[config.mk]
export PLATFORM = asap7
export DESIGN_NAME = adc_scan_scheduler_flat
export DESIGN_NICKNAME = d
export VERILOG_FILES = /design/src/rtl/adc_sched_pkg.sv /design/src/rtl/adc_scan_scheduler_if.sv /design/src/rtl/adc_tick_gen.sv /design/src/rtl/adc_scan_scheduler.sv /design/src/flat_wrapper.sv
export SDC_FILE = /design/constraint.sdc
export NUM_CORES = 1
export LEC_CHECK = 0
export BUFFER_PORTS_ARGS = -buffer_cell BUFx2_ASAP7_75t_R
export CORE_UTILIZATION = 62
export CORNER = BC
export DETAILED_ROUTE_END_ITERATION = 10
export PLACE_DENSITY = 0.95
export REMOVE_ABC_BUFFERS = 1
export SYNTH_ARGS = -nofsm -noshare
export SYNTH_HDL_FRONTEND = slang
export SYNTH_SLANG_ARGS = --single-unit
[constraint.sdc]
# times in ps, capacitances in fF
create_clock -name clk -period 550 [get_ports clk]
set_input_delay 110 -clock clk [delete_from_list [all_inputs] [get_ports clk]]
set_output_delay 110 -clock clk [all_outputs]
set_load 3 [all_outputs]
[src/rtl/adc_sched_pkg.sv]
`default_nettype none
// ============================================================================
// Module      : adc_sched_pkg
// Description : Shared types and result-word field layout for the ADC scan
//               scheduler (FSM state encoding, MCP300x word offsets).
// Revision    : 1.0 - initial release
// ============================================================================
package adc_sched_pkg;

  typedef enum logic [2:0] {
    ST_SYNC = 3'd0,
    ST_IDLE = 3'd1,
    ST_TRIG = 3'd2,
    ST_CONV = 3'd3,
    ST_OUT  = 3'd4,
    ST_ACK  = 3'd5
  } sched_state_e;

  // MCP300x result word: [15] single-ended flag, [14:12] channel,
  // [11:10] must be zero, [9:0] conversion value.
  localparam int WORD_W  = 16;
  localparam int SGL_BIT = 15;
  localparam int CH_MSB  = 14;
  localparam int CH_LSB  = 12;
  localparam int PAD_MSB = 11;
  localparam int PAD_LSB = 10;
  localparam int CH_W    = CH_MSB - CH_LSB + 1;
  localparam int DATA_W  = 10;

  // Channel the scan should produce after 'ch', wrapping at 'n'.
  function automatic logic [CH_W-1:0] next_channel(input logic [CH_W-1:0] ch,
                                                   input int unsigned    n);
    return CH_W'((32'(ch) + 32'd1) % n);
  endfunction

endpackage
`default_nettype wire

[src/rtl/adc_scan_scheduler_if.sv]
`default_nettype none
// ============================================================================
// Module      : adc_scan_scheduler_if
// Description : ADC-interface handshake plus downstream result stream.
//               master = scheduler side, slave = ADC interface / consumer side.
// Revision    : 1.0 - initial release
// ============================================================================
interface adc_scan_scheduler_if;
  import adc_sched_pkg::*;

  logic                adc_sample;
  logic                adc_busy;
  logic [WORD_W-1:0]   adc_dout_reg;
  logic                adc_dout_avail;
  logic                adc_dout_accept;

  logic                res_valid;
  logic                res_ready;
  logic [CH_W-1:0]     res_channel;
  logic [DATA_W-1:0]   res_data;

  modport master (
    output adc_sample, adc_dout_accept, res_valid, res_channel, res_data,
    input  adc_busy, adc_dout_reg, adc_dout_avail, res_ready
  );

  modport slave (
    input  adc_sample, adc_dout_accept, res_valid, res_channel, res_data,
    output adc_busy, adc_dout_reg, adc_dout_avail, res_ready
  );
endinterface
`default_nettype wire

[src/rtl/adc_tick_gen.sv]
`default_nettype none
// ============================================================================
// Module      : adc_tick_gen
// Description : Sample-period counter with a one-deep pending flag and a
//               saturating count of ticks that arrived while one was pending.
// Revision    : 1.0 - initial release
// ============================================================================
module adc_tick_gen #(
  parameter int PERIOD_W = 16,
  parameter int OVR_W    = 8
) (
  input  wire logic                clk,
  input  wire logic                rst,
  input  wire logic                enable_i,
  input  wire logic [PERIOD_W-1:0] period_i,
  input  wire logic                clear_i,
  output logic                     tick_pending_o,
  output logic                     en_rise_o,
  output logic [OVR_W-1:0]         overrun_count_o
);

  logic [PERIOD_W-1:0] cnt_q, cnt_d;
  logic                pending_q, pending_d;
  logic [OVR_W-1:0]    ovr_q, ovr_d;
  logic                enable_q;
  logic [PERIOD_W-1:0] last_cnt;
  logic                tick;
  logic                en_rise;

  // A period of zero behaves as one; '>=' also recovers if period shrinks mid-count.
  assign last_cnt = (period_i == '0) ? '0 : period_i - PERIOD_W'(1);
  assign tick     = enable_i && (cnt_q >= last_cnt);
  assign en_rise  = enable_i && !enable_q;

  // Next-state for counter, pending flag and overrun counter.
  always_comb begin
    cnt_d     = cnt_q;
    pending_d = pending_q;
    ovr_d     = ovr_q;
    if (!enable_i) begin
      cnt_d     = '0;
      pending_d = 1'b0;
    end else begin
      cnt_d     = tick ? '0 : cnt_q + PERIOD_W'(1);
      pending_d = tick | (pending_q & ~clear_i);
      // A tick landing on a still-pending request is dropped and counted.
      if (tick && pending_q && !clear_i && (ovr_q != '1)) begin
        ovr_d = ovr_q + OVR_W'(1);
      end
    end
    if (en_rise) begin
      ovr_d = '0;
    end
  end

  // State registers.
  always_ff @(posedge clk or posedge rst) begin
    if (rst) begin
      cnt_q     <= '0;
      pending_q <= 1'b0;
      ovr_q     <= '0;
      enable_q  <= 1'b0;
    end else begin
      cnt_q     <= cnt_d;
      pending_q <= pending_d;
      ovr_q     <= ovr_d;
      enable_q  <= enable_i;
    end
  end

  assign tick_pending_o  = pending_q;
  assign en_rise_o       = en_rise;
  assign overrun_count_o = ovr_q;

endmodule
`default_nettype wire

[src/rtl/adc_scan_scheduler.sv]
`default_nettype none
// ============================================================================
// Module      : adc_scan_scheduler
// Description : Triggers MCP300x conversions at a programmable rate, forwards
//               each result word downstream, checks channel order and keeps
//               the latest value per channel.
// Revision    : 1.0 - initial release
// ============================================================================
module adc_scan_scheduler
  import adc_sched_pkg::*;
#(
  parameter int NUM_CHANNELS = 3,
  parameter int PERIOD_W     = 16,
  parameter int OVR_W        = 8
) (
  input  wire logic                       clk,
  input  wire logic                       rst,
  input  wire logic                       enable_i,
  input  wire logic [PERIOD_W-1:0]        period_i,
  adc_scan_scheduler_if.master            bus,
  output logic [NUM_CHANNELS*DATA_W-1:0]  latest_data_o,
  output logic                            seq_error_o,
  output logic [OVR_W-1:0]                overrun_count_o
);

  sched_state_e      state_q;
  logic              adc_sample_q;
  logic              accept_q;
  logic              res_valid_q;
  logic [CH_W-1:0]   res_ch_q;
  logic [DATA_W-1:0] res_data_q;
  logic              exp_valid_q;
  logic [CH_W-1:0]   exp_ch_q;
  logic              seq_err_q;

  logic              tick_pending;
  logic              en_rise;
  logic              clear_pending;
  logic              capture;
  logic [CH_W-1:0]   word_ch;
  logic [DATA_W-1:0] word_data;
  logic              frame_err;

  assign word_ch       = bus.adc_dout_reg[CH_MSB:CH_LSB];
  assign word_data     = bus.adc_dout_reg[DATA_W-1:0];
  assign frame_err     = !bus.adc_dout_reg[SGL_BIT] ||
                         (bus.adc_dout_reg[PAD_MSB:PAD_LSB] != 2'b00);
  assign capture       = (state_q == ST_CONV) && bus.adc_dout_avail;
  // The request is consumed the moment the ADC acknowledges the trigger.
  assign clear_pending = (state_q == ST_TRIG) && bus.adc_busy;

  adc_tick_gen #(
    .PERIOD_W (PERIOD_W),
    .OVR_W    (OVR_W)
  ) u_tick (
    .clk             (clk),
    .rst             (rst),
    .enable_i        (enable_i),
    .period_i        (period_i),
    .clear_i         (clear_pending),
    .tick_pending_o  (tick_pending),
    .en_rise_o       (en_rise),
    .overrun_count_o (overrun_count_o)
  );

  // Conversion sequencer with registered handshake outputs and order check.
  always_ff @(posedge clk or posedge rst) begin
    if (rst) begin
      state_q      <= ST_SYNC;
      adc_sample_q <= 1'b0;
      accept_q     <= 1'b0;
      res_valid_q  <= 1'b0;
      res_ch_q     <= '0;
      res_data_q   <= '0;
      exp_valid_q  <= 1'b0;
      exp_ch_q     <= '0;
      seq_err_q    <= 1'b0;
    end else begin
      case (state_q)
        // Drain any word the interface was holding when reset hit.
        ST_SYNC: begin
          accept_q <= bus.adc_dout_avail;
          if (!bus.adc_busy) begin
            accept_q <= 1'b0;
            state_q  <= ST_IDLE;
          end
        end
        ST_IDLE: begin
          if (enable_i && tick_pending) begin
            adc_sample_q <= 1'b1;
            state_q      <= ST_TRIG;
          end
        end
        ST_TRIG: begin
          if (bus.adc_busy) begin
            adc_sample_q <= 1'b0;
            state_q      <= ST_CONV;
          end
        end
        ST_CONV: begin
          if (bus.adc_dout_avail) begin
            res_ch_q    <= word_ch;
            res_data_q  <= word_data;
            res_valid_q <= 1'b1;
            if (frame_err || (exp_valid_q && (word_ch != exp_ch_q))) begin
              seq_err_q <= 1'b1;
            end
            exp_ch_q    <= next_channel(word_ch, NUM_CHANNELS);
            exp_valid_q <= 1'b1;
            state_q     <= ST_OUT;
          end
        end
        // Accept is withheld until downstream takes the result, stalling the ADC.
        ST_OUT: begin
          if (res_valid_q && bus.res_ready) begin
            res_valid_q <= 1'b0;
            accept_q    <= 1'b1;
            state_q     <= ST_ACK;
          end
        end
        ST_ACK: begin
          if (!bus.adc_dout_avail) begin
            accept_q <= 1'b0;
            state_q  <= ST_IDLE;
          end
        end
        default: state_q <= ST_SYNC;
      endcase
      // A fresh enable means the next result re-establishes the reference.
      if (en_rise) begin
        exp_valid_q <= 1'b0;
      end
    end
  end

  for (genvar gi = 0; gi < NUM_CHANNELS; gi++) begin : g_bank
    logic [DATA_W-1:0] val_q;

    // Latest value for this channel, refreshed on every capture of it.
    always_ff @(posedge clk or posedge rst) begin
      if (rst) begin
        val_q <= '0;
      end else if (capture && (word_ch == CH_W'(gi))) begin
        val_q <= word_data;
      end
    end

    assign latest_data_o[gi*DATA_W +: DATA_W] = val_q;
  end

  assign bus.adc_sample      = adc_sample_q;
  assign bus.adc_dout_accept = accept_q;
  assign bus.res_valid       = res_valid_q;
  assign bus.res_channel     = res_ch_q;
  assign bus.res_data        = res_data_q;
  assign seq_error_o         = seq_err_q;

endmodule
`default_nettype wire
[src/flat_wrapper.sv]
// flat-port wrapper written by rule: the top's interface ports become plain ports
module adc_scan_scheduler_flat import adc_sched_pkg::*;
#(
  parameter int NUM_CHANNELS = 3,
  parameter int PERIOD_W     = 16,
  parameter int OVR_W        = 8
)
  (clk, rst, enable_i, period_i, latest_data_o, seq_error_o, overrun_count_o, bus_adc_sample, bus_adc_dout_accept, bus_res_valid, bus_res_channel, bus_res_data, bus_adc_busy, bus_adc_dout_reg, bus_adc_dout_avail, bus_res_ready);
  adc_scan_scheduler_if bus_i ();
  input  wire logic clk;
  input  wire logic rst;
  input  wire logic enable_i;
  input  wire logic [PERIOD_W-1:0] period_i;
  output logic [NUM_CHANNELS*DATA_W-1:0] latest_data_o;
  output logic seq_error_o;
  output logic [OVR_W-1:0] overrun_count_o;
  output wire logic [$bits(bus_i.adc_sample)-1:0] bus_adc_sample;
  output wire logic [$bits(bus_i.adc_dout_accept)-1:0] bus_adc_dout_accept;
  output wire logic [$bits(bus_i.res_valid)-1:0] bus_res_valid;
  output wire logic [$bits(bus_i.res_channel)-1:0] bus_res_channel;
  output wire logic [$bits(bus_i.res_data)-1:0] bus_res_data;
  input wire logic [$bits(bus_i.adc_busy)-1:0] bus_adc_busy;
  input wire logic [$bits(bus_i.adc_dout_reg)-1:0] bus_adc_dout_reg;
  input wire logic [$bits(bus_i.adc_dout_avail)-1:0] bus_adc_dout_avail;
  input wire logic [$bits(bus_i.res_ready)-1:0] bus_res_ready;
  assign bus_adc_sample = bus_i.adc_sample;
  assign bus_adc_dout_accept = bus_i.adc_dout_accept;
  assign bus_res_valid = bus_i.res_valid;
  assign bus_res_channel = bus_i.res_channel;
  assign bus_res_data = bus_i.res_data;
  assign bus_i.adc_busy = bus_adc_busy;
  assign bus_i.adc_dout_reg = bus_adc_dout_reg;
  assign bus_i.adc_dout_avail = bus_adc_dout_avail;
  assign bus_i.res_ready = bus_res_ready;
  adc_scan_scheduler #(.NUM_CHANNELS(NUM_CHANNELS), .PERIOD_W(PERIOD_W), .OVR_W(OVR_W)) u_core (.clk(clk), .rst(rst), .enable_i(enable_i), .period_i(period_i), .bus(bus_i), .latest_data_o(latest_data_o), .seq_error_o(seq_error_o), .overrun_count_o(overrun_count_o));
endmodule
# [Yosys cells after proc, flatten, opt, wreduce, memory -nomap -nowiden]
# Index checks and enable logic that the tools add are counted.
# Widths: inputs -> output; s select.
[classes] add_sub_neg=4 div=1 order_cmp=1 n_eq_ne=15 muxes=26 bitwise=3 n_reduce_logical=37
[op_table] op="$mux 16" count=3
[op_table] op="$mod 32x2->32 const B" count=1
[op_table] op="$mux 8" count=3
[op_table] op="$mux 3" count=6
[op_table] op="$pmux 3 s6" count=1
[op_table] op="$add 16x1->16 const B" count=1
[op_table] op="$ge 16x16->1" count=1
[op_table] op="$logic_not 16->1" count=1
[op_table] op="$sub 16x1->16 const B" count=1
[op_table] op="$reduce_bool 2->1" count=7
[op_table] op="$logic_and 1x1->1" count=13
[op_table] op="$reduce_and 3->1" count=4
[op_table] op="$mux 1" count=10
[op_table] op="$eq 3x2->1 const B" count=3
[op_table] op="$add 8x1->8 const B" count=1
[op_table] op="$ne 2x2->1 const B" count=4
[op_table] op="$ne 8x8->1 const B" count=1
[op_table] op="$eq 3x1->1 const B" count=2
[op_table] op="$eq 3x3->1 const B" count=2
[op_table] op="$logic_not 3->1" count=2
[op_table] op="$reduce_and 2->1" count=3
[op_table] op="$reduce_and 6->1" count=1
[op_table] op="$add 3x1->4 const B" count=1
[op_table] op="$ne 2x1->1 const B" count=2
[op_table] op="other kinds (9)" count=13
[word_totals] reg_bits=80 in_bits=38 out_inout_bits=55 word_cells=103

# [Depth between registers and ports, before layout]
# Gate-level depths: netlist of run 1.
[logic_depth] ltp_word=10 mapped_depth=12 ltp_nobuf=9

# [Modules after synthesis]
# From an unflattened synthesis of run 1, not the netlist that was laid out.
[unflattened] cells_unflattened=533 area_unflattened_um2=72.958
[by_module_without_submodules] mod="adc_scan_scheduler" instances=1 cells_per_inst=262 area_each_um2=38.039 seq_area_each_um2=20.091
[by_module_without_submodules] mod="adc_tick_gen" instances=1 cells_per_inst=271 area_each_um2=34.919 seq_area_each_um2=9.856

# [Worst setup path after synthesis of run 1]
# Ideal clock, no wire load.
[synth_path] path_kind="input port to flip-flop" startpoint="input port period_i[6]" endpoint="register u_core.u_tick.ovr_q[7] (netlist: u_core.u_tick.overrun_count_o[7])" setup_time_ps=15.3 t_arrival_ps=361.8 t_required_ps=534.7 path_slack_ps=172.9 cell_stages=12 n_path_buf=3 path_cell_list="OR4x1 -> BUFx6f -> OR3x1 -> BUFx6f -> OA31x2 -> OA211x2 -> OR4x1 -> AO221x1 -> OA222x2 -> BUFx12f -> AO21x2 -> OAI22x1"
[synth_via] elab_chain_cells=9 word_cells_on_any_way=10 classes_between="add/sub: 1; order compare: 1; mux: 1; reduce/logical: 7"
[synth_lines] item="from (decl)" line="flat_wrapper.sv:13" text="input wire logic [PERIOD_W-1:0] period_i;"
[synth_lines] item="$sub 16x1->16 or $logic_not 16->1 (tied branches)" line="adc_tick_gen.sv:31" text="assign last_cnt = (period_i == '0) ? '0 : period_i - PERIOD_W'(1);"
[synth_lines] item="$mux 16 *" line="adc_tick_gen.sv:31"
[synth_lines] item="$ge 16x16->1 *" line="adc_tick_gen.sv:32" text="assign tick = enable_i && (cnt_q >= last_cnt);"
[synth_lines] item="$logic_and 1x1->1 *" line="adc_tick_gen.sv:32"
[synth_lines] item="$logic_and 1x1->1 * (3 in a row)" line="adc_tick_gen.sv:47" text="if (tick && pending_q && !clear_i && (ovr_q != '1)) begin"
[synth_lines] item="$reduce_bool 2->1 (no line) *"
[synth_lines] item="$reduce_and 2->1 (no line) *"
[synth_lines] item="to (signal assigned)" line="adc_tick_gen.sv:66" text="ovr_q <= ovr_d;"
[synth_lines] item="to (decl)" line="adc_tick_gen.sv:24" text="logic [OVR_W-1:0] ovr_q, ovr_d;"
# Mark *: on every way between the ends. The rest lies on a longest branch, timed or not.
# A chain may end at the register's enable or synchronous reset.

# [Worst setup path in the final report of run 1]
[layout_path] startpoint="register u_core.state_q[0]" endpoint="register u_core.g_bank[2].val_q[6]"
[layout_via] elab_chain_cells=3
[layout_lines] item="from (decl)" line="adc_scan_scheduler.sv:26" text="sched_state_e state_q;"
[layout_lines] item="from (signal assigned)" line="adc_scan_scheduler.sv:69" text="state_q <= ST_SYNC;"
[layout_lines] item="from (signal assigned)" line="adc_scan_scheduler.sv:85" text="state_q <= ST_IDLE;"
[layout_lines] item="from (signal assigned)" line="adc_scan_scheduler.sv:91" text="state_q <= ST_TRIG;"
[layout_lines] item="$eq 3x2->1" line="adc_scan_scheduler.sv:48" text="assign capture = (state_q == ST_CONV) && bus.adc_dout_avail;"
[layout_lines] item="$logic_and 1x1->1" line="adc_scan_scheduler.sv:48"
[layout_lines] item="$logic_and 1x1->1" line="adc_scan_scheduler.sv:143" text="end else if (capture && (word_ch == CH_W'(gi))) begin"
[layout_lines] item="to (signal assigned)" line="adc_scan_scheduler.sv:144" text="val_q <= word_data;"
[layout_lines] item="to (decl)" line="adc_scan_scheduler.sv:137" text="logic [DATA_W-1:0] val_q;"
# Every way passes these cells.

==> results of run 1 <==
## cells in the mapped netlist (13+ instances only)
cell type	number	area, um^2
OAI21x1	17	1.98
OR3x1	35	3.06
INVx1	80	3.50
NAND2x1	47	4.11
BUFx2	23	1.68
OR4x1	13	1.33
OA21x2	59	6.02
AND2x2	15	1.31
AO21x1	33	2.89
AND3x1	17	1.49
DFFASRHQNx1	79	29.9
NOR2x1	19	1.66
AND4x1	14	1.43
## worst max path at each step
| stage | start | endpoint | slack [ps] | cells after the start |
|---|---|---|---|---|
| 2_1_floorplan | period_i[2] | u_core.u_tick.overrun_count_o[7] | 161 | 9 |
| 3_3_place_gp | period_i[2] | u_core.u_tick.overrun_count_o[7] | 131 | 10 |
| 3_5_place_dp | period_i[2] | u_core.u_tick.overrun_count_o[7] | 125 | 10 |
| 4_1_cts | u_core.state_q[0] | u_core.g_bank[1].val_q[6] | 170 | 6 |
| 5_1_grt | u_core.state_q[0] | u_core.g_bank[0].val_q[3] | 151 | 6 |
| 6_report | u_core.state_q[0] | u_core.g_bank[2].val_q[6] | 163 | 6 |
## worst max-delay path: stages, from the launching register on
cell	delay, ps
DFFASRHQNx1	74
INVx1	31
AND3x1	57
NAND2x1	65
OR4x1	86
NAND2x1	23
OA21x2	18
## flip-flops by register name, summed over array words and instances, names as in the netlist
register / cells
u_core.state_q: 3
u_core.bus.res_channel: 3
u_core.bus.adc_dout_accept: 1
u_core.exp_valid_q: 1
u_core.exp_ch_q: 2
u_core.bus.res_data: 10
u_core.bus.res_valid: 1
u_core.u_tick.tick_pending_o: 1
u_core.g_bank.val_q: 30
u_core.u_tick.overrun_count_o: 8
u_core.seq_error_o: 1
u_core.u_tick.enable_q: 1
u_core.u_tick.cnt_q: 16
u_core.bus.adc_sample: 1
## stage by stage
step           instances  utilization  cell area [um^2]  hold WS, ps  power [mW]
2_1_floorplan        587            -              72.7         35.9       0.669
3_3_place_gp         757        0.726              81.7         37.1       0.774
3_5_place_dp         757        0.726              81.7         37.7       0.783
4_1_cts              772        0.740              83.3         37.8       0.914
5_1_grt              772        0.740              83.3         39.5       0.943
6_report             772        0.740              83.3         37.2       0.912
## power groups by stage
stage | logic (mW) | clock network [mW] | registers [mW]
final | 0.418 | 0.134 | 0.361
after detailed placement | 0.417 | 0 | 0.366
after floorplan | 0.310 | 0 | 0.359
after global placement | 0.410 | 0 | 0.364
after global routing | 0.436 | 0.142 | 0.365
after CTS | 0.418 | 0.135 | 0.361
## layer usage
layer  wire length [um]  vias to the layer above  global-route usage
M2                  461                     2952               0.235
M7                    0                        -                   0
M1                    -                     2054                   -
M4                  159                       57              0.0216
M6                    0                        0                   0
M5                   58                        0              0.0416
M3                  708                      366               0.217
## cell usage in the layout (no fill, tap or decap), drive strengths merged, types with 3 or more instances in the layout
| cell | synthesis | routed |
|---|---|---|
| OR2 | 11 | 11 |
| OR4 | 14 | 14 |
| AO22 | 4 | 4 |
| OA21 | 59 | 59 |
| AOI21 | 6 | 6 |
| OR5 | 7 | 7 |
| NOR2 | 19 | 19 |
| INV | 80 | 84 |
| TIEHI | 1 | 79 |
| NOR3 | 3 | 3 |
| AND3 | 17 | 17 |
| AO21 | 35 | 35 |
| OAI21 | 17 | 17 |
| OA211 | 10 | 10 |
| BUF | 29 | 103 |
| OR3 | 37 | 37 |
| NAND2 | 47 | 47 |
| XNOR2 | 7 | 7 |
| DFFASRHQN | 79 | 79 |
| XOR2 | 8 | 8 |
| AND4 | 15 | 15 |
| AND2 | 16 | 16 |
| AO221 | 7 | 7 |
## layout make-up
| cell class | count | area, um^2 | share of cell area |
|---|---|---|---|
| clock buffers | 11 | 1.22 | 0.0147 |
| clock inverters | 4 | 0.350 | 0.00420 |
| inverters | 80 | 3.51 | 0.0422 |
| multi-input cells | 349 | 35.8 | 0.430 |
| flip-flops and latches | 79 | 29.9 | 0.360 |
| well taps | 78 | 2.27 | 0.0273 |
| tie cells | 79 | 3.46 | 0.0415 |
| repair buffers | 92 | 6.71 | 0.0805 |
## logic make-up (layout without fill, tap and decap cells)
| logic type | count (synthesis) | in the layout | share of synthesized area |
|---|---|---|---|
| XOR/XNOR | 15 | 15 | 0.0334 |
| AND/OR/NAND/NOR | 186 | 186 | 0.240 |
| flip-flops | 79 | 79 | 0.416 |
| AO/OA/AOI/OAI | 146 | 146 | 0.221 |
| adder cells (fa/ha/maj) | 2 | 2 | 0.00365 |
| other | 1 | 79 | 0.000608 |
| buffers and inverters | 109 | 187 | 0.0853 |
==> flow_summary_export.csv, run 1 <==
group,metric,value,unit
final_layout,drive_gt1_frac,0.331,
clocking,ctsRootBufferMaster,"BUFx4",
synthesis,ys_types,38,
sta,fin_crit_sh,0.704,
route,drc,0,
min_path,worstHoldEndpoint,"u_core.seq_error_o",
route,num_vias,5429,
clocking,clockBufferDepth,2,
min_path,min_path_type,"reg -> reg",
synthesis,synth_warnings,1,
clocking,htree_levels,3,
clocking,ctsResizeCount,0,
route,vias_per_cell,7.03,
sta,finClkSkew,3.39,ps
synthesis,ys_ff_latch,79,
clocking,clk_pin_slew,18,ps
placed_design,dp_worst_setup_slack,125,ps
clocking,cts-buffers-inserted,9,
grt,grt_overflow,0,
final_layout,synthToLayoutAreaGrowth,15.8,%
route,dr.pass1.iters,3,
pwr,switchingPower,0.339,mW
setup_path,path_class,"reg -> reg",
floorplan,dieArea,163,um^2
pwr,combPwrFrac,0.458,
floorplan,core,113,um^2
sta,max_freq,2580,MHz
synthesis,syn-mean-instance-area,0.134,um^2
setup_path,cp.arrival,421,ps
placed_design,gp_congestion,0.549,
floorplan,initial_core_util,0.639,
setup_path,start_kind,"flop",
floorplan,rows,39,
grt,grt_usage,0.105,
synthesis,synthFlopType,"DFFASRHQNx1",
sta,slew_violations,0,
synthesis,synth_area,71.9,um^2
route,postRouteWirelength,1390,um
placed_design,hpwl,1040,um
floorplan,fp.dieH,12.8,um
final_layout,fillerInstances,552,
grt,first_global_vias,5015,
clocking,tritoncts,"done",
placed_design,port_buffers,92,
setup_path,reg2reg_depth,6,
grt,grt_pass1_wl,2290,um
pwr,vdd_drop_max,6.34,mV
route,wl_per_cell,1.80,um
sta,hold_viol_final,0,
synthesis,ys_seq_area_frac,0.416,
setup_path,worst-path-max-fanout,22,
setup_path,critPathRequiredTime,584,ps
sta,fin_setup_tns,0,ps
sta,relSlewSlack,0.219,
setup_path,timing.rr.start,"u_core.state_q[0]",
clocking,postCtsHoldBufs,0,
route,postRouteAntennaNets,0,
pwr,p_sw_frac,0.372,
min_path,min_path_cells,1,
setup_path,endpoint_kind,"flop",
sta,fin_ws,163,ps
setup_path,ff2ff_setup_slack,163,ps
clocking,postCtsSetupBuffers,0,
setup_path,r2r_end,"u_core.g_bank[2].val_q[6]",
min_path,hp-start,"u_core.seq_error_o",
pwr,pwr-share-clk,0.146,
pwr,powerDensity,11000,nW/um^2
synthesis,netlist_instances,538,
pwr,power.leakage,43.4,nW
final_layout,fin_nets,728,
route,drtIter0Drc,169,
floorplan,die_w,12.8,um
job,drv_cap,0,
clocking,clock-sinks,79,
pwr,p_int,0.573,mW
outcome,run_status,"finished clean",
grt,grt_max_degree,80,
floorplan,boundaryPins,93,
sta,period_needed,387,ps
sta,rsz0062_at_grt,"false",
final_layout,num_antenna_cells,0,
synthesis,async_reset_ff_frac,1.00,
clocking,clk_latency,47,ps
sta,finalSetupViolCount,0,
pwr,pwr-share-seq,0.396,
sta,tightest_slew,250,ps
Note: power is estimated with default switching activity, not from simulation.
==> run 2, diff against run 1 <==
- CORE_UTILIZATION: 62 -> 58
- PLACE_DENSITY: 0.95 -> 0.92
- clock period: 550 -> 390 ps (I/O delays scaled with it)
==> run 2 against run 1 <==
  * Utilization fell by 3.5 points
  * Clock skew barely moved
  * Total power rose by 44%
  * Largest power group unchanged
  * Highest routed layer unchanged
==> flow_summary_export.csv, run 2 (synthesized netlist as in run 1, its figures left out) <==
group,metric,value,unit
floorplan,boundaryPins,93,
setup_path,endpoint_kind,"flop",
route,wl_m2,503,um
setup_path,slowest_delay,46,ps
clocking,htree_levels,3,
floorplan,fp.dieH,13.1,um
final_layout,final_common_cell,"BUFx2",
route,num_vias,5489,
sta,hold_viol_final,0,
sta,fin_setup_tns,0,ps
clocking,clockBufferDepth,2,
final_layout,largest_reg_flops,30,
sta,slew_violations,0,
min_path,min_path_type,"reg -> reg",
final_layout,drive_gt1_frac,0.338,
grt,grt_overflow,0,
job,drv_cap,0,
clocking,clk_latency,48,ps
floorplan,rows,40,
route,postRouteWirelength,1370,um
sta,max_freq,2940,MHz
outcome,run_status,"finished clean",
grt,first_global_vias,5045,
clocking,clock-sinks,79,
clocking,postCtsHoldBufs,0,
route,drtIter0Drc,109,
placed_design,dp_worst_setup_slack,5.02,ps
sta,rsz0062_at_grt,"false",
pwr,vdd_drop_max,10.6,mV
sta,fin_crit_sh,0.873,
pwr,powerDensity,15600,nW/um^2
route,dr.pass1.iters,4,
route,vias_per_cell,7.03,
setup_path,path_class,"in -> reg",
final_layout,synthToLayoutAreaGrowth,17.1,%
clocking,tritoncts,"done",
final_layout,fin_nets,734,
floorplan,core,120,um^2
grt,grt_usage,0.0976,
placed_design,gp_congestion,0.527,
setup_path,cp_slowest_cell,"OR4x2",
route,wl_m4,131,um
clocking,postCtsSetupBuffers,0,
clocking,ctsResizeCount,0,
route,drc,0,
sta,fin_ws,49.4,ps
placed_design,port_buffers,92,
final_layout,final_cell_mix,"BUFx2, INVx1, DFFASRHQNx1, TIEHIx1, OA21x2",
setup_path,cp.arrival,373,ps
setup_path,critical_path.cell_chain,"BUFx2, OR4x2, OR3x1, OA31x2, OA211x2, OR4x1, AO221x1, OA222x2, AO21x2, OAI22x1",
sta,finClkSkew,3.40,ps
floorplan,dieArea,173,um^2
setup_path,start_kind,"input port",
clocking,cts-buffers-inserted,9,
clocking,ctsRootBufferMaster,"BUFx4",
pwr,power.leakage,44.4,nW
sta,relSlewSlack,0.577,
setup_path,worst-path-max-fanout,16,
grt,grt_pass1_wl,2320,um
sta,finalSetupViolCount,0,
route,postRouteAntennaNets,0,
grt,grt_max_degree,45,
setup_path,critPathRequiredTime,422,ps
sta,period_needed,341,ps
clocking,clk_pin_slew,18,ps
placed_design,hpwl,1030,um
route,wl_m3,684,um
sta,tightest_slew,135,ps
floorplan,die_w,13.1,um
floorplan,initial_core_util,0.602,
final_layout,regMostFlops,"u_core.g_bank.val_q",
route,wl_per_cell,1.75,um
final_layout,num_antenna_cells,0,
-- run 2: changes by cell type in the layout (fill, tap and decap cells not counted), sizes merged --
| cell | change |
|---|---|
| BUF | +7 |
-- run 2: layout make-up --
| type | instances | area (um^2) |
|---|---|---|
| Tap cell | 80 | 2.33 |
| Multi-Input combinational cell | 349 | 35.8 |
| Sequential cell | 79 | 29.9 |
| Tie cell | 79 | 3.46 |
| Timing Repair Buffer | 98 | 7.29 |
| Inverter | 80 | 3.51 |
| Fill cell | 604 | 35.3 |
| Clock inverter | 4 | 0.306 |
| Clock buffer | 12 | 1.56 |
-- run 2: critical path, delay by kind of cell --
family	cells	cell delay (ps)
buffers and inverters	1	16
AOI/OAI and AO/OA	6	153
and+or+nand+nor	3	119
-- run 2: worst paths after layout --
path                                   startpoint                               end  slack (ps)  depth (start not counted)
max                                   period_i[3]  u_core.u_tick.overrun_count_o[7]          49                         10
max in group asynchronous                     rst         u_core.g_bank[1].val_q[3]         264                          3
min reg2reg                    u_core.seq_error_o                u_core.seq_error_o          38                          1
max reg2reg                u_core.u_tick.cnt_q[0]           u_core.u_tick.cnt_q[15]          63                          9
min in group asynchronous                     rst            u_core.u_tick.cnt_q[2]          53                          2
min                            u_core.seq_error_o                u_core.seq_error_o          38                          1
-- run 2: where the power goes --
group	total, mW	leakage [nW]	switching [mW]	internal [mW]
combinational	0.593	33.6	0.291	0.302
sequential	0.506	9.28	0.0792	0.427
clock	0.215	1.51	0.108	0.106
total	1.31	44.4	0.479	0.835
-- run 2: metrics by stage --
stage	hold WS, ps	std cells	cell area [um^2]	power (mW)	utilization
after floorplan	35.9	587	72.7	0.943	-
after global routing	38.7	781	84.2	1.36	0.704
after global placement	37.1	765	82.3	1.10	0.689
final	38.3	781	84.2	1.31	0.704
after CTS	38.5	781	84.2	1.32	0.704
after detailed placement	38.3	765	82.3	1.11	0.689
-- run 2: metal layers --
| layer | global-route usage | share of wire |
|---|---|---|
| M2 | 0.230 | 0.37 |
| M5 | 0.0319 | 0.035 |
| M6 | 0 | 0 |
| M3 | 0.195 | 0.50 |
| M7 | 0 | 0 |
| M4 | 0.0221 | 0.096 |
==> run 3, diff against run 2 <==
- CELL_PAD_IN_SITES_DETAIL_PLACEMENT: default -> 1
- CELL_PAD_IN_SITES_GLOBAL_PLACEMENT: default -> 2
- CORE_UTILIZATION: 58 -> 38
==> run 3 against run 2 <==
  * Sequential cell count unchanged
  * Design area increased by 0.52%
  * Count of clock-buffer cells in the layout unchanged
  * Via count decreased by 2.5%
  * Global-route usage decreased by 2.3 points
  * First-iteration DRC count increased by 16%
  * Cell count increased by 2.8%
  * Routed wire length increased by 9.6%
  * Hold slack got worse by 0.86 ps
  * Sequential power about the same
  * Largest power group unchanged
==> flow_summary_export.csv, run 3 (synthesized netlist as in run 1, its figures left out) <==
group,metric,value,unit
clocking,clock-sinks,79,
clocking,clockBufferDepth,2,
grt,first_global_vias,5285,
clocking,clk_latency,48,ps
grt,grt_max_degree,61,
pwr,powerDensity,15200,nW/um^2
setup_path,cp.arrival,373,ps
clocking,tritoncts,"done",
clocking,htree_levels,3,
sta,slew_violations,0,
sta,max_freq,2930,MHz
clocking,postCtsHoldBufs,0,
clocking,clk_pin_slew,18,ps
sta,rsz0062_at_grt,"false",
floorplan,initial_core_util,0.389,
setup_path,cpLargestDelayFamily,"compound AO/OA/AOI/OAI gates",
pwr,p_total,1.29,mW
final_layout,stdcell_count,803,
placed_design,gp_congestion,0.562,
final_layout,fillerInstances,1247,
final_layout,final_cell_mix,"BUFx2, INVx1, DFFASRHQNx1, TIEHIx1, OA21x2",
clocking,postCtsSetupBuffers,0,
grt,grt_overflow,0,
sta,holdWs,37.5,ps
setup_path,start_kind,"input port",
job,drv_cap,0,
min_path,min_path_type,"reg -> reg",
setup_path,critical_path.cell_chain,"BUFx2, OR4x2, OR3x1, OA31x2, OA211x2, OR4x1, AO221x1, OA222x2, AO21x2, OAI22x1",
final_layout,synthToLayoutAreaGrowth,17.7,%
final_layout,regMostFlops,"u_core.g_bank.val_q",
route,postRouteWirelength,1500,um
setup_path,cp_slowest_cell,"OR4x2",
pwr,power.leakage,44.3,nW
floorplan,dieArea,248,um^2
sta,finClkSkew,3.21,ps
route,postRouteAntennaNets,0,
clocking,cts-buffers-inserted,9,
floorplan,die_w,15.8,um
final_layout,drive_gt1_frac,0.340,
clocking,ctsRootBufferMaster,"BUFx4",
setup_path,cp_num_buf_inv,1,
grt,grt_pass1_wl,2470,um
final_layout,largest_reg_flops,30,
setup_path,slowest_delay,44,ps
route,wl_per_cell,1.87,um
clocking,ctsResizeCount,0,
final_layout,fin_nets,736,
route,wl_m3,759,um
floorplan,rows,50,
setup_path,worst-path-max-fanout,16,
outcome,run_status,"finished clean",
sta,relSlewSlack,0.473,
route,wl_m2,599,um
route,wl_m4,93,um
sta,period_needed,341,ps
sta,finalSetupViolCount,0,
floorplan,boundaryPins,93,
sta,fin_setup_tns,0,ps
setup_path,path_class,"in -> reg",
final_layout,final_common_cell,"BUFx2",
placed_design,hpwl,1150,um
route,drtIter0Drc,126,
route,drc,0,
sta,tightest_slew,169,ps
pwr,vdd_drop_max,3.19,mV
sta,hold_viol_final,0,
final_layout,num_antenna_cells,0,
setup_path,endpoint_kind,"flop",
sta,fin_crit_sh,0.875,
route,dr.pass1.iters,3,
route,vias_per_cell,6.67,
floorplan,fp.dieH,15.8,um
placed_design,port_buffers,92,
route,num_vias,5353,
floorplan,core,185,um^2
grt,grt_usage,0.0751,
setup_path,critPathRequiredTime,422,ps
placed_design,dp_cells,787,
run 3: cell types whose count changed in the layout (fill, tap and decap cells not counted), sizes merged:
cell	before	now
BUF	110	112
run 3: per-stage QoR:
stage | cell area [um^2] | setup slack [ps] | util
after floorplan | 72.7 | 32.7 | -
after global placement | 83.0 | 10.2 | 0.449
after detailed placement | 83.0 | 4.37 | 0.449
final | 84.7 | 48.8 | 0.457
after CTS | 84.7 | 53.0 | 0.457
after global routing | 84.7 | 43.8 | 0.457
run 3: final cells by class:
class                           instances  area (um^2)  area share
Clock inverter                          4        0.365     0.00431
Sequential cell                        79         29.9       0.354
Inverter                               80         3.51      0.0415
Multi-Input combinational cell        349         35.8       0.423
Clock buffer                           12         1.24      0.0146
Tie cell                               79         3.46      0.0408
Tap cell                              100         2.92      0.0344
Timing Repair Buffer                  100         7.41      0.0875
run 3: per-layer routing:
layer | global-route usage | up-vias | part of all wire
M1 | - | 2071 | -
M2 | 0.173 | 3004 | 0.40
M3 | 0.154 | 229 | 0.51
M4 | 0.0137 | 49 | 0.062
M5 | 0.0249 | 0 | 0.031
M6 | 0 | 0 | 0
M7 | 0 | - | 0
run 3: path summary, 6_finish.rpt:
path	start	to	slack, ps	cells past startpoint
min in group asynchronous	rst	u_core.u_tick.cnt_q[10]	42	2
setup reg to reg	u_core.state_q[0]	u_core.g_bank[1].val_q[6]	58	7
max in group asynchronous	rst	u_core.state_q[1]	248	3
hold reg to reg	u_core.seq_error_o	u_core.seq_error_o	37	1
hold / removal	u_core.seq_error_o	u_core.seq_error_o	37	1
setup / recovery	period_i[0]	u_core.u_tick.overrun_count_o[7]	49	10
run 3: where the power goes:
group | switching, mW | leakage, nW | internal, mW
clock network | 0.110 | 1.20 | 0.0799
registers | 0.0786 | 9.28 | 0.427
logic | 0.293 | 33.8 | 0.302
total | 0.481 | 44.3 | 0.809
